## config.mk

```make
export PLATFORM = asap7
export DESIGN_NAME = inst_mem_loader_flat
export DESIGN_NICKNAME = d
export VERILOG_FILES = /design/src/rtl/inst_mem_loader_if.sv /design/src/rtl/inst_mem_loader.sv /design/src/flat_wrapper.sv
export SDC_FILE = /design/constraint.sdc
export NUM_CORES = 1
export LEC_CHECK = 0
export ABC_CLOCK_PERIOD_IN_PS = 1050
export BUFFER_PORTS_ARGS = -buffer_cell BUFx2_ASAP7_75t_R
export CORE_MARGIN = 0.75
export CORE_UTILIZATION = 25
export CORNER = BC
export CTS_CLUSTER_SIZE = 14
export DETAILED_ROUTE_END_ITERATION = 12
export SLEW_MARGIN = 20
export SYNTH_ARGS = -nofsm -noshare
export SYNTH_HDL_FRONTEND = slang
export SYNTH_SLANG_ARGS = --single-unit
export TNS_END_PERCENT = 1
```

## constraint.sdc

```tcl
# times in ps, capacitances in fF
create_clock -name clk -period 1050 [get_ports clk]
set_input_delay 210 -clock clk [delete_from_list [all_inputs] [get_ports clk]]
set_output_delay 210 -clock clk [all_outputs]
set_load 3 [all_outputs]
```

## src/rtl/inst_mem_loader_if.sv

```systemverilog
// inst_mem_loader_if: word stream into the loader and byte-write bus out to instruction memory
interface inst_mem_loader_if;
    logic        word_valid;
    logic [31:0] word_in;
    logic        word_last;
    logic        word_ready;
    logic        mem_we;
    logic [63:0] mem_addr;
    logic [7:0]  mem_wdata;

    modport master (
        output word_valid, word_in, word_last,
        input  word_ready, mem_we, mem_addr, mem_wdata
    );

    modport slave (
        input  word_valid, word_in, word_last,
        output word_ready, mem_we, mem_addr, mem_wdata
    );
endinterface

```

## src/rtl/inst_mem_loader.sv

```systemverilog
// inst_mem_loader: splits 32-bit instruction words into little-endian byte writes and holds the CPU until the image is loaded
module inst_mem_loader #(
    parameter int unsigned MEM_BYTES = 121,
    parameter logic [63:0] BASE_ADDR = 64'd0
) (
    input  logic              clk,
    input  logic              reset,
    input  logic              start,
    inst_mem_loader_if.slave  bus,
    output logic              busy,
    output logic              done,
    output logic              overflow_err,
    output logic [7:0]        words_loaded,
    output logic              cpu_hold
);
    typedef enum logic [2:0] {IDLE, WAIT_WORD, WRITE, DONE, ERR} state_t;

    state_t      state_q;
    logic [63:0] wr_addr_q;
    logic [31:0] word_q;
    logic        last_q;
    logic [1:0]  byte_idx_q;
    logic        mem_we_q;
    logic [63:0] mem_addr_q;
    logic [7:0]  mem_wdata_q;
    logic        busy_q;
    logic        done_q;
    logic        err_q;
    logic [7:0]  words_q;
    logic        hold_q;

    logic [63:0] wr_addr_d;
    logic [1:0]  byte_idx_d;
    logic        fits;

    assign wr_addr_d  = wr_addr_q + 64'd4;
    assign byte_idx_d = byte_idx_q + 2'd1;
    assign fits       = wr_addr_d <= 64'(MEM_BYTES);

    assign bus.word_ready = state_q == WAIT_WORD;
    assign bus.mem_we     = mem_we_q;
    assign bus.mem_addr   = mem_addr_q;
    assign bus.mem_wdata  = mem_wdata_q;
    assign busy           = busy_q;
    assign done           = done_q;
    assign overflow_err   = err_q;
    assign words_loaded   = words_q;
    assign cpu_hold       = hold_q;

    // Load FSM; the byte of the word currently on the bus is tracked by byte_idx_q
    always_ff @(posedge clk or negedge reset) begin
        if (!reset) begin
            state_q     <= IDLE;
            wr_addr_q   <= 64'd0;
            word_q      <= 32'd0;
            last_q      <= 1'b0;
            byte_idx_q  <= 2'd0;
            mem_we_q    <= 1'b0;
            mem_addr_q  <= 64'd0;
            mem_wdata_q <= 8'd0;
            busy_q      <= 1'b0;
            done_q      <= 1'b0;
            err_q       <= 1'b0;
            words_q     <= 8'd0;
            hold_q      <= 1'b1;
        end else begin
            case (state_q)
                IDLE, DONE, ERR: begin
                    if (start) begin
                        state_q   <= WAIT_WORD;
                        wr_addr_q <= BASE_ADDR;
                        words_q   <= 8'd0;
                        busy_q    <= 1'b1;
                        done_q    <= 1'b0;
                        err_q     <= 1'b0;
                        hold_q    <= 1'b1;
                    end
                end
                WAIT_WORD: begin
                    if (bus.word_valid) begin
                        if (!fits) begin
                            state_q <= ERR;
                            busy_q  <= 1'b0;
                            err_q   <= 1'b1;
                        end else begin
                            state_q     <= WRITE;
                            word_q      <= bus.word_in;
                            last_q      <= bus.word_last;
                            byte_idx_q  <= 2'd0;
                            mem_we_q    <= 1'b1;
                            mem_addr_q  <= wr_addr_q;
                            mem_wdata_q <= bus.word_in[7:0];
                        end
                    end
                end
                WRITE: begin
                    if (byte_idx_q != 2'd3) begin
                        byte_idx_q  <= byte_idx_d;
                        mem_addr_q  <= wr_addr_q + {62'd0, byte_idx_d};
                        mem_wdata_q <= word_q[8*byte_idx_d +: 8];
                    end else begin
                        mem_we_q  <= 1'b0;
                        wr_addr_q <= wr_addr_d;
                        words_q   <= words_q + {7'd0, words_q != 8'hff};
                        if (last_q) begin
                            state_q <= DONE;
                            busy_q  <= 1'b0;
                            done_q  <= 1'b1;
                            hold_q  <= 1'b0;
                        end else begin
                            state_q <= WAIT_WORD;
                        end
                    end
                end
                default: state_q <= IDLE;
            endcase
        end
    end
endmodule

```

## src/flat_wrapper.sv

```systemverilog
// flat-port wrapper written by rule: the top's interface ports become plain ports
module inst_mem_loader_flat 
#(
    parameter int unsigned MEM_BYTES = 121,
    parameter logic [63:0] BASE_ADDR = 64'd0
)
  (clk, reset, start, busy, done, overflow_err, words_loaded, cpu_hold, bus_word_valid, bus_word_in, bus_word_last, bus_word_ready, bus_mem_we, bus_mem_addr, bus_mem_wdata);
  inst_mem_loader_if bus_i ();
  input  logic clk;
  input  logic reset;
  input  logic start;
  output logic busy;
  output logic done;
  output logic overflow_err;
  output logic [7:0] words_loaded;
  output logic cpu_hold;
  input wire logic [$bits(bus_i.word_valid)-1:0] bus_word_valid;
  input wire logic [$bits(bus_i.word_in)-1:0] bus_word_in;
  input wire logic [$bits(bus_i.word_last)-1:0] bus_word_last;
  output wire logic [$bits(bus_i.word_ready)-1:0] bus_word_ready;
  output wire logic [$bits(bus_i.mem_we)-1:0] bus_mem_we;
  output wire logic [$bits(bus_i.mem_addr)-1:0] bus_mem_addr;
  output wire logic [$bits(bus_i.mem_wdata)-1:0] bus_mem_wdata;
  assign bus_i.word_valid = bus_word_valid;
  assign bus_i.word_in = bus_word_in;
  assign bus_i.word_last = bus_word_last;
  assign bus_word_ready = bus_i.word_ready;
  assign bus_mem_we = bus_i.mem_we;
  assign bus_mem_addr = bus_i.mem_addr;
  assign bus_mem_wdata = bus_i.mem_wdata;
  inst_mem_loader #(.MEM_BYTES(MEM_BYTES), .BASE_ADDR(BASE_ADDR)) u_core (.clk(clk), .reset(reset), .start(start), .bus(bus_i), .busy(busy), .done(done), .overflow_err(overflow_err), .words_loaded(words_loaded), .cpu_hold(cpu_hold));
endmodule
```

==> results of run 1 <==
## cell families (layout without fill, tap and decap cells)
kind of cell	count (synthesis)	in the layout	share of synthesized area (%)
AOI/OAI and AO/OA	334	334	25.0
xor gates and xnor gates	18	18	1.83
other	1	176	0.0277
buffers and inverters	253	312	10.3
DFF	176	176	42.2
and+or+nand+nor	343	343	20.7
## power by group
part           switching, mW  internal, mW
Clock                  0.118         0.166
Combinational          0.354         0.314
Sequential            0.0554         0.338
Total                  0.528         0.818
## worst paths after layout
check	slack, ps	cells after the start	endpoint	start
setup / recovery	362	10	u_core.bus.mem_wdata[6]	u_core.wr_addr_q[6]
min in group asynchronous	157	1	u_core.bus.mem_wdata[4]	reset
max in group asynchronous	729	2	u_core.cpu_hold	reset
hold reg to reg	36	1	u_core.bus.mem_addr[61]	u_core.wr_addr_q[61]
hold / removal	36	1	u_core.bus.mem_addr[61]	u_core.wr_addr_q[61]
setup reg to reg	362	10	u_core.bus.mem_wdata[6]	u_core.wr_addr_q[6]
## final cells by class
class	count	share of cell area, %
Multi-Input combinational cell	695	41.7
Sequential cell	176	37.0
Timing Repair Buffer	129	5.28
Tie cell	176	4.27
Tap cell	231	3.74
Inverter	151	3.66
Clock buffer	20	3.18
Clock inverter	12	1.12
## stage by stage
stage | utilization, % | worst slack, ps | area (sq um)
final | 28.9 | 362 | 180
after global routing | 28.9 | 361 | 180
after CTS | 28.9 | 416 | 180
after detailed placement | 27.7 | 420 | 172
after global placement | 27.7 | 430 | 172
after floorplan | - | 659 | 166
## synthesized netlist by cell type
| cell type | count | area [sq um] |
|---|---|---|
| BUFx2 | 73 | 5.32 |
| AO22x1 | 10 | 1.31 |
| OR2x2 | 30 | 2.62 |
| AO32x1 | 10 | 1.17 |
| OA221x2 | 2 | 0.467 |
| BUFx12f | 9 | 2.36 |
| NOR2x1 | 22 | 1.92 |
| OA21x2 | 68 | 6.94 |
| OR3x1 | 45 | 3.94 |
| OA22x2 | 4 | 0.583 |
| AND5x1 | 8 | 0.933 |
| AO22x2 | 1 | 0.146 |
| OAI21x1 | 36 | 4.20 |
| NAND2x1 | 39 | 3.41 |
| TIEHIx1 | 1 | 0.0437 |
| DFFASRHQNx1 | 176 | 66.7 |
| AOI21x1 | 13 | 1.52 |
| AOI211x1 | 1 | 0.175 |
| AND4x1 | 15 | 1.53 |
| AND2x2 | 88 | 7.70 |
| OR4x1 | 38 | 3.88 |
| XOR2x2 | 2 | 0.321 |
| AO31x2 | 4 | 0.933 |
| OA211x2 | 10 | 1.17 |
| XNOR2x1 | 1 | 0.175 |
| OA31x2 | 2 | 0.437 |
| AND5x2 | 1 | 0.292 |
| OR5x1 | 15 | 1.75 |
| INVx1 | 151 | 6.60 |
| AOI22x1 | 69 | 10.1 |
| BUFx3 | 17 | 1.49 |
| BUFx6f | 3 | 0.437 |
| AND3x1 | 28 | 2.45 |
| NOR3x1 | 14 | 2.25 |
| AO21x1 | 80 | 7.00 |
| XNOR2x2 | 15 | 2.41 |
| OAI22x1 | 15 | 2.19 |
| AO221x1 | 9 | 1.31 |
## critical path, cell delays in order, from the launching register on
cell and delay, ps:
DFFASRHQNx1 57, OR5x1 75, OR3x1 59, OR3x1 58, NOR3x1 37, XNOR2x2 32, OR4x1 22, OR4x1 25
OR5x2 74, BUFx3 55, OA221x2 55
## layer usage
| metal | share of wire [%] | global-route usage, % | wire length [um] |
|---|---|---|---|
| M3 | 50 | 13.3 | 1930 |
| M2 | 39 | 15.5 | 1520 |
| M5 | 2.8 | 1.79 | 109 |
| M6 | 0 | 0 | 0 |
| M4 | 8.4 | 2.05 | 329 |
| M7 | 0 | 0 | 0 |
## state kept, by name, indices dropped and copies added (netlist names)
name and count:
u_core.word_q 24, u_core.bus.mem_addr 64, u_core.overflow_err 1, u_core.cpu_hold 1, u_core.busy 1, u_core.wr_addr_q 62
u_core.words_loaded 8, u_core.byte_idx_q 1, u_core.bus.mem_wdata 8, u_core.state_q 3, u_core.bus.mem_we 1, u_core.last_q 1
u_core.done 1
## placed cells by master, fill, tap and decap left out, drive strengths merged
master | Yosys | layout
DFFASRHQN | 176 | 176
TIEHI | 1 | 176
INV | 151 | 159
BUF | 102 | 149
AND2 | 88 | 88
AO21 | 80 | 80
AOI22 | 69 | 69
OA21 | 68 | 68
OR3 | 45 | 45
NAND2 | 39 | 39
OR4 | 38 | 38
OAI21 | 36 | 36
OR2 | 30 | 30
AND3 | 28 | 28
NOR2 | 22 | 22
XNOR2 | 16 | 16
AND4 | 15 | 15
OAI22 | 15 | 15
OR5 | 15 | 15
NOR3 | 14 | 14
AOI21 | 13 | 13
AO22 | 11 | 11
OA211 | 10 | 10
AO32 | 10 | 10
AO221 | 9 | 9
AND5 | 9 | 9
AO31 | 4 | 4
OA22 | 4 | 4
CKINVDC | 0 | 4
OA31 | 2 | 2
XOR2 | 2 | 2
OA221 | 2 | 2
AOI211 | 1 | 1
==> flow_summary.json, run 1 <==
{
  "rsz0062_at_grt": "no",
  "post-place-cells": 1558,
  "place_congestion": 0.593,
  "clk_latency_ps": 69,
  "critPathCaptureType": "flop",
  "routedWlPerCell_um": 2.45,
  "synth_area_sq_um": 158,
  "ant_nets": 0,
  "cp.arrival_ps": 741,
  "cts_buffers": 17,
  "cellPowerDensity_mw_per_mm2": 7470,
  "power.leakage_nw": 87.1,
  "finClkSkew_ps": 11.8,
  "start_util_pct": 25.4,
  "hold_buffers": 0,
  "placementRows": 92,
  "first_global_vias": 10298,
  "crit_type": "reg -> reg",
  "tightest_slew_ps": 257,
  "total_power_mw": 1.35,
  "ys_ff_latch": 176,
  "io_buffers": 122,
  "period_minus_slack_ps": 688,
  "cts.sinks": 176,
  "cap_violations": 0,
  "die_h_um": 26.7,
  "min_path_type": "reg -> reg",
  "fin_nets": 1383,
  "dr.pass1.iters": 4,
  "setup_viol": 0,
  "io_pins": 123,
  "status": "finished clean",
  "root_buffer": "BUFx8",
  "layout.cells.non_filler": 1590,
  "drc": 0,
  "slew_viol_final": 0,
  "synth_cell_types": 38,
  "die-area_sq_um": 710,
  "grt_overflow_total": 0,
  "post-route-period-util_pct": 65.5,
  "antennaDiodeCount": 0,
  "synthCells": 1125,
  "relSlewSlack_pct": 19.6,
  "finalHoldViolCount": 0,
  "ir_drop_v": 0.00194,
  "fp.coreArea_sq_um": 624,
  "multi_input_area_sq_um": 75.2,
  "max_freq_mhz": 1450,
  "track_usage_pct": 6.68,
  "whs_ps": 36.3,
  "ys_warn_count": 1,
  "wl_um": 3890,
  "worstPathMaxFanout": 55,
  "fillers": 2792,
  "htreeDepth": 4,
  "regArea_sq_um": 66.7,
  "grt_pass1_wl_um": 5900,
  "area_growth_pct": 14.0,
  "vias_per_cell": 7.31,
  "grt_max_degree": 68,
  "synth_area_per_cell_sq_um": 0.141,
  "clockBufferDepth": 2,
  "clkTransAtPathRegs_ps": 12,
  "dr.first_iter.drc_count": 341,
  "cp.required_ps": 1103,
  "num_vias": 11620,
  "cts_setup_buffers": 0,
  "synth.yosys.seq_area_share_pct": 42.2,
  "dp_hpwl_um": 2850,
  "startpoint_type": "flop",
  "setup_tns_ps": 0,
  "cts_tree": "done",
  "drive_gt1_share_pct": 28.7,
  "die_w_um": 26.7,
  "cts_resized": 0
}
(Power assumes the default switching activity.)
==> run 2: changes to the inputs <==
ABC_CLOCK_PERIOD_IN_PS = 650   (was 1050)
clock period = 650 ps   (was 1050 ps; I/O delays follow)
==> run 2 against run 1 <==
Largest cell class unchanged; maximum frequency increased by 32%; combinational power increased by 60%; routed wire length increased by 0.59%; power increased by 62%; critical endpoint is now u_core.bus.mem_addr[29]; cell area increased by 0.58%; clock power increased by 65%; sequential power increased by 62%; clock-buffer cell count increased by 2; die area unchanged.
==> flow_summary.json, run 2 (synthesis gave the netlist of run 1 again) <==
{
  "worst_slack_ps": 127,
  "ir_drop_v": 0.00272,
  "drc": 0,
  "cts_resized": 0,
  "clockBufferDepth": 2,
  "fin_nets": 1392,
  "r2r.worst_path.cells": 11,
  "ant_nets": 0,
  "num_vias": 11532,
  "largest_register_ff_count": 64,
  "finClkSkew_ps": 7.72,
  "tightest_slew_ps": 241,
  "cts_tree": "done",
  "vias_per_cell": 7.22,
  "antennaDiodeCount": 0,
  "worstPathMaxFanout": 27,
  "routedWlPerCell_um": 2.45,
  "clkTransAtPathRegs_ps": 11,
  "cp.arrival_ps": 576,
  "dr.first_iter.drc_count": 260,
  "status": "finished clean",
  "io_buffers": 122,
  "drive_gt1_share_pct": 29.1,
  "fillers": 2820,
  "clk_latency_ps": 63,
  "rsz0062_at_grt": "no",
  "die_h_um": 26.7,
  "hold-path-cell-count": 1,
  "relSlewSlack_pct": 24.6,
  "root_buffer": "BUFx8",
  "dr.pass1.iters": 4,
  "post-route-period-util_pct": 80.4,
  "die_w_um": 26.7,
  "htreeDepth": 4,
  "slew_viol_final": 0,
  "cts_buffers": 17,
  "grt_overflow_total": 0,
  "power.leakage_nw": 88.9,
  "wl_m2_um": 1500,
  "dpl_worst_slack_ps": 135,
  "first_global_vias": 10370,
  "die-area_sq_um": 710,
  "cellPowerDensity_mw_per_mm2": 12000,
  "min_path_type": "reg -> reg",
  "wl_um": 3920,
  "period_minus_slack_ps": 523,
  "placementRows": 92,
  "cts.sinks": 176,
  "cp.required_ps": 703,
  "setup_viol": 0,
  "startpoint_type": "flop",
  "dr_wl_m3_um": 1960,
  "critPathCaptureType": "flop",
  "crit_type": "reg -> reg",
  "grt_pass1_wl_um": 5930,
  "track_usage_pct": 6.74,
  "cap_violations": 0,
  "grt_max_degree": 75,
  "dp_hpwl_um": 2880,
  "final_cell_mix": "DFFASRHQNx1, TIEHIx1, INVx1, BUFx2, AND2x2",
  "start_util_pct": 25.4,
  "place_congestion": 0.578,
  "hold_buffers": 0,
  "setup_tns_ps": 0,
  "finalHoldViolCount": 0,
  "area_growth_pct": 14.6,
  "fp.coreArea_sq_um": 624,
  "io_pins": 123,
  "dr_wl_m4_um": 344,
  "max_freq_mhz": 1910,
  "cts_setup_buffers": 0
}
==> run 2: changes by cell type in the layout (fill, tap and decap cells not counted) <==
cell / delta
BUFx6f: +5
BUFx12: +3
BUFx3: +3
CKINVDCx5p33: -2
INVx3: -2
BUFx16f: +1
BUFx8: -1
==> run 2: final cells by class <==
class | instances | area (sq um) | area share, %
multi-input cells | 695 | 75.2 | 41.5
flip-flops and latches | 176 | 66.7 | 36.8
repair buffers | 138 | 10.8 | 5.98
tie cells | 176 | 7.70 | 4.25
well taps | 231 | 6.74 | 3.72
inverters | 151 | 6.60 | 3.64
clock buffers | 22 | 6.25 | 3.45
clock inverters | 8 | 1.24 | 0.684
==> run 2: metal layers <==
| layer | GRT usage, % | up-vias | share of wire, % |
|---|---|---|---|
| M6 | 0 | 0 | 0 |
| M7 | 0 | - | 0 |
| M4 | 1.86 | 114 | 8.8 |
| M1 | - | 4169 | - |
| M3 | 13.6 | 699 | 50 |
| M2 | 15.5 | 6548 | 38 |
| M5 | 1.93 | 2 | 3.0 |
==> run 2: power by group <==
part           switching, mW  leakage, nW  internal, mW  total (mW)
sequential            0.0909         19.5         0.546       0.637
combinational          0.576         62.5         0.495        1.07
clock                  0.183         6.90         0.285       0.468
==> run 2: path summary, 6_finish.rpt <==
path	start	to	slack, ps
setup / recovery	u_core.wr_addr_q[8]	u_core.bus.mem_addr[29]	127
hold / removal	u_core.bus.mem_addr[1]	u_core.bus.mem_addr[1]	39
setup reg to reg	u_core.wr_addr_q[8]	u_core.bus.mem_addr[29]	127
hold reg to reg	u_core.bus.mem_addr[1]	u_core.bus.mem_addr[1]	39
max in group asynchronous	reset	u_core.wr_addr_q[15]	468
min in group asynchronous	reset	u_core.bus.mem_wdata[6]	73
==> run 2: critical path: stages, from the launching register on <==
cell and delay (ps):
DFFASRHQNx1 72, OR5x1 55, OR3x1 51, OR3x1 56, NOR3x1 36, OA22x2 28
AND5x2 31, AND4x1 23, BUFx3 29, AO21x2 60, BUFx6f 34, AOI22x1 12
==> run 2: stage by stage <==
| stage | std cells | hold WS (ps) | util, % | power, mW | cell area, sq um |
|---|---|---|---|---|---|
| floorplan | 1300 | 37.0 | - | 1.57 | 166 |
| finish | 1597 | 39.5 | 29.1 | 2.18 | 181 |
| global placement | 1566 | 38.2 | 27.8 | 1.71 | 173 |
| detailed placement | 1566 | 38.6 | 27.8 | 1.72 | 173 |
| CTS | 1596 | 39.3 | 29.0 | 2.20 | 181 |
| global route | 1597 | 41.3 | 29.1 | 2.26 | 181 |
==> run 3: changes to the inputs <==
ABC_CLOCK_PERIOD_IN_PS = 460   (was 650)
clock period = 460 ps   (was 650 ps; I/O delays follow)
==> run 3 against run 2 <==
Clock-buffer cell count shrank 2; worst setup slack lost 89 ps; flip-flop and latch count is the same; routed wire length grew 2.8%; clock skew grew 1.1 ps; core utilization grew 1.2 points; first-iteration DRC count grew 49%; maximum frequency grew 24%; die area is the same; global-route usage grew 0.060 points; cell area grew 4.2%; clock power grew 39%; largest cell class unchanged; largest power group unchanged.
==> flow_summary.json, run 3 (synthesis gave the netlist of run 1 again) <==
{
  "setup_viol": 0,
  "placementRows": 92,
  "grt_overflow_total": 0,
  "die_w_um": 26.7,
  "rsz0062_at_grt": "no",
  "io_buffers": 122,
  "clkTransAtPathRegs_ps": 14,
  "io_pins": 123,
  "clockBufferDepth": 2,
  "finalHoldViolCount": 0,
  "drc": 0,
  "die_h_um": 26.7,
  "place_congestion": 0.598,
  "setup_tns_ps": 0,
  "dr.pass1.iters": 4,
  "status": "finished clean",
  "cts.sinks": 176,
  "tightest_slew_ps": 239,
  "cp.arrival_ps": 466,
  "cts_buffers": 17,
  "regArea_sq_um": 66.7,
  "startpoint_type": "flop",
  "die-area_sq_um": 710,
  "ir_drop_v": 0.00399,
  "dr.first_iter.drc_count": 387,
  "slew_viol_final": 0,
  "relSlewSlack_pct": 25.3,
  "fin_nets": 1470,
  "r2r-start": "u_core.wr_addr_q[3]",
  "final_cell_mix": "DFFASRHQNx1, TIEHIx1, INVx1, BUFx2, BUFx3",
  "root_buffer": "BUFx8",
  "worstPathMaxFanout": 25,
  "multi_input_area_sq_um": 75.7,
  "vias_per_cell": 7.15,
  "largest_register_ff_count": 64,
  "dpl_worst_slack_ps": 35.2,
  "critPathCaptureType": "flop",
  "routedWlPerCell_um": 2.40,
  "period_minus_slack_ps": 422,
  "track_usage_pct": 6.80,
  "num_vias": 11986,
  "dp_hpwl_um": 2960,
  "wl_um": 4030,
  "r2r.worst_path.cells": 11,
  "cp.required_ps": 504,
  "cts_tree": "done",
  "drive_gt1_share_pct": 33.7,
  "antennaDiodeCount": 0,
  "hold_buffers": 0,
  "fp.coreArea_sq_um": 624,
  "first_global_vias": 10501,
  "htreeDepth": 4,
  "ant_nets": 0,
  "finClkSkew_ps": 8.85,
  "area_growth_pct": 19.4,
  "post-route-util_pct": 30.3,
  "startpoint": "u_core.wr_addr_q[3]",
  "grt_max_degree": 65,
  "post-place-cells": 1599,
  "rr_endpoint": "u_core.bus.mem_addr[58]",
  "cap_violations": 0,
  "max_freq_mhz": 2370,
  "cellPowerDensity_mw_per_mm2": 16300,
  "r2r_setup_slack_ps": 38,
  "min_path_type": "in -> async",
  "post-route-period-util_pct": 91.7,
  "clk_latency_ps": 65,
  "layout.cells.non_filler": 1677,
  "power.leakage_nw": 102,
  "worst_slack_ps": 38.0,
  "start_util_pct": 25.4,
  "crit_type": "reg -> reg",
  "fillers": 2850,
  "grt_pass1_wl_um": 5980
}
[run 3: through the flow]
| stage | total power [mW] | hold slack [ps] | instance area, sq um |
|---|---|---|---|
| 2_1_floorplan | 2.22 | 37.0 | 166 |
| 3_3_place_gp | 2.43 | 38.9 | 177 |
| 3_5_place_dp | 2.44 | 38.8 | 177 |
| 4_1_cts | 3.09 | 38.5 | 184 |
| 5_1_grt | 3.21 | 34.0 | 189 |
| 6_report | 3.09 | 33.2 | 189 |
[run 3: where the power goes]
part           internal, mW  switching, mW  total, mW
combinational         0.718          0.839       1.56
sequential            0.772          0.110      0.881
clock                 0.374          0.275      0.649
total                  1.86           1.22       3.09
[run 3: cell type report]
cell class                 count  share of cell area (%)
clock inverter                12                   0.973
tap                          231                    3.57
multi-input combinational    695                    40.1
tie                          176                    4.08
clock buffer                  20                    3.01
sequential                   176                    35.3
inverter                     151                    3.50
timing repair buffer         216                    9.50
[run 3: worst max path at each step]
stage / slack [ps] / to / cells after the start
after floorplan: 69 / u_core.bus.mem_addr[42] / 15
after CTS: 35 / u_core.bus.mem_addr[44] / 10
after global routing: 33 / u_core.bus.mem_wdata[6] / 10
after detailed placement: 35 / u_core.bus.mem_wdata[7] / 11
final: 38 / u_core.bus.mem_addr[58] / 11
after global placement: 39 / u_core.bus.mem_addr[46] / 10
[run 3: worst max-delay path, stage by stage, from the launching register on]
cell and delay, ps:
DFFASRHQNx1 53, OR5x2 51, OR3x2 34, OR3x2 34
BUFx3 24, OR3x2 32, AO22x1 21, OR5x1 31
OR5x2 51, BUFx3 19, BUFx6f 18, AOI22x1 17
[run 3: what timing repair did]
item / 4_1_cts / 5_1_grt
gates resized for setup: 0 / 15
setup endpoints to repair: 0 / 47
hold endpoints to repair: 0 / 0
setup buffers: 0 / 45
[run 3: per-layer routing]
layer  vias to the layer above  routed length, um  track usage [%]
M5                           0                114             1.91
M1                        4327                  -                -
M3                         757               2020             13.7
M2                        6798               1550             15.8
M7                           -                  0                0
M6                           0                  0                0
M4                         104                336             1.80
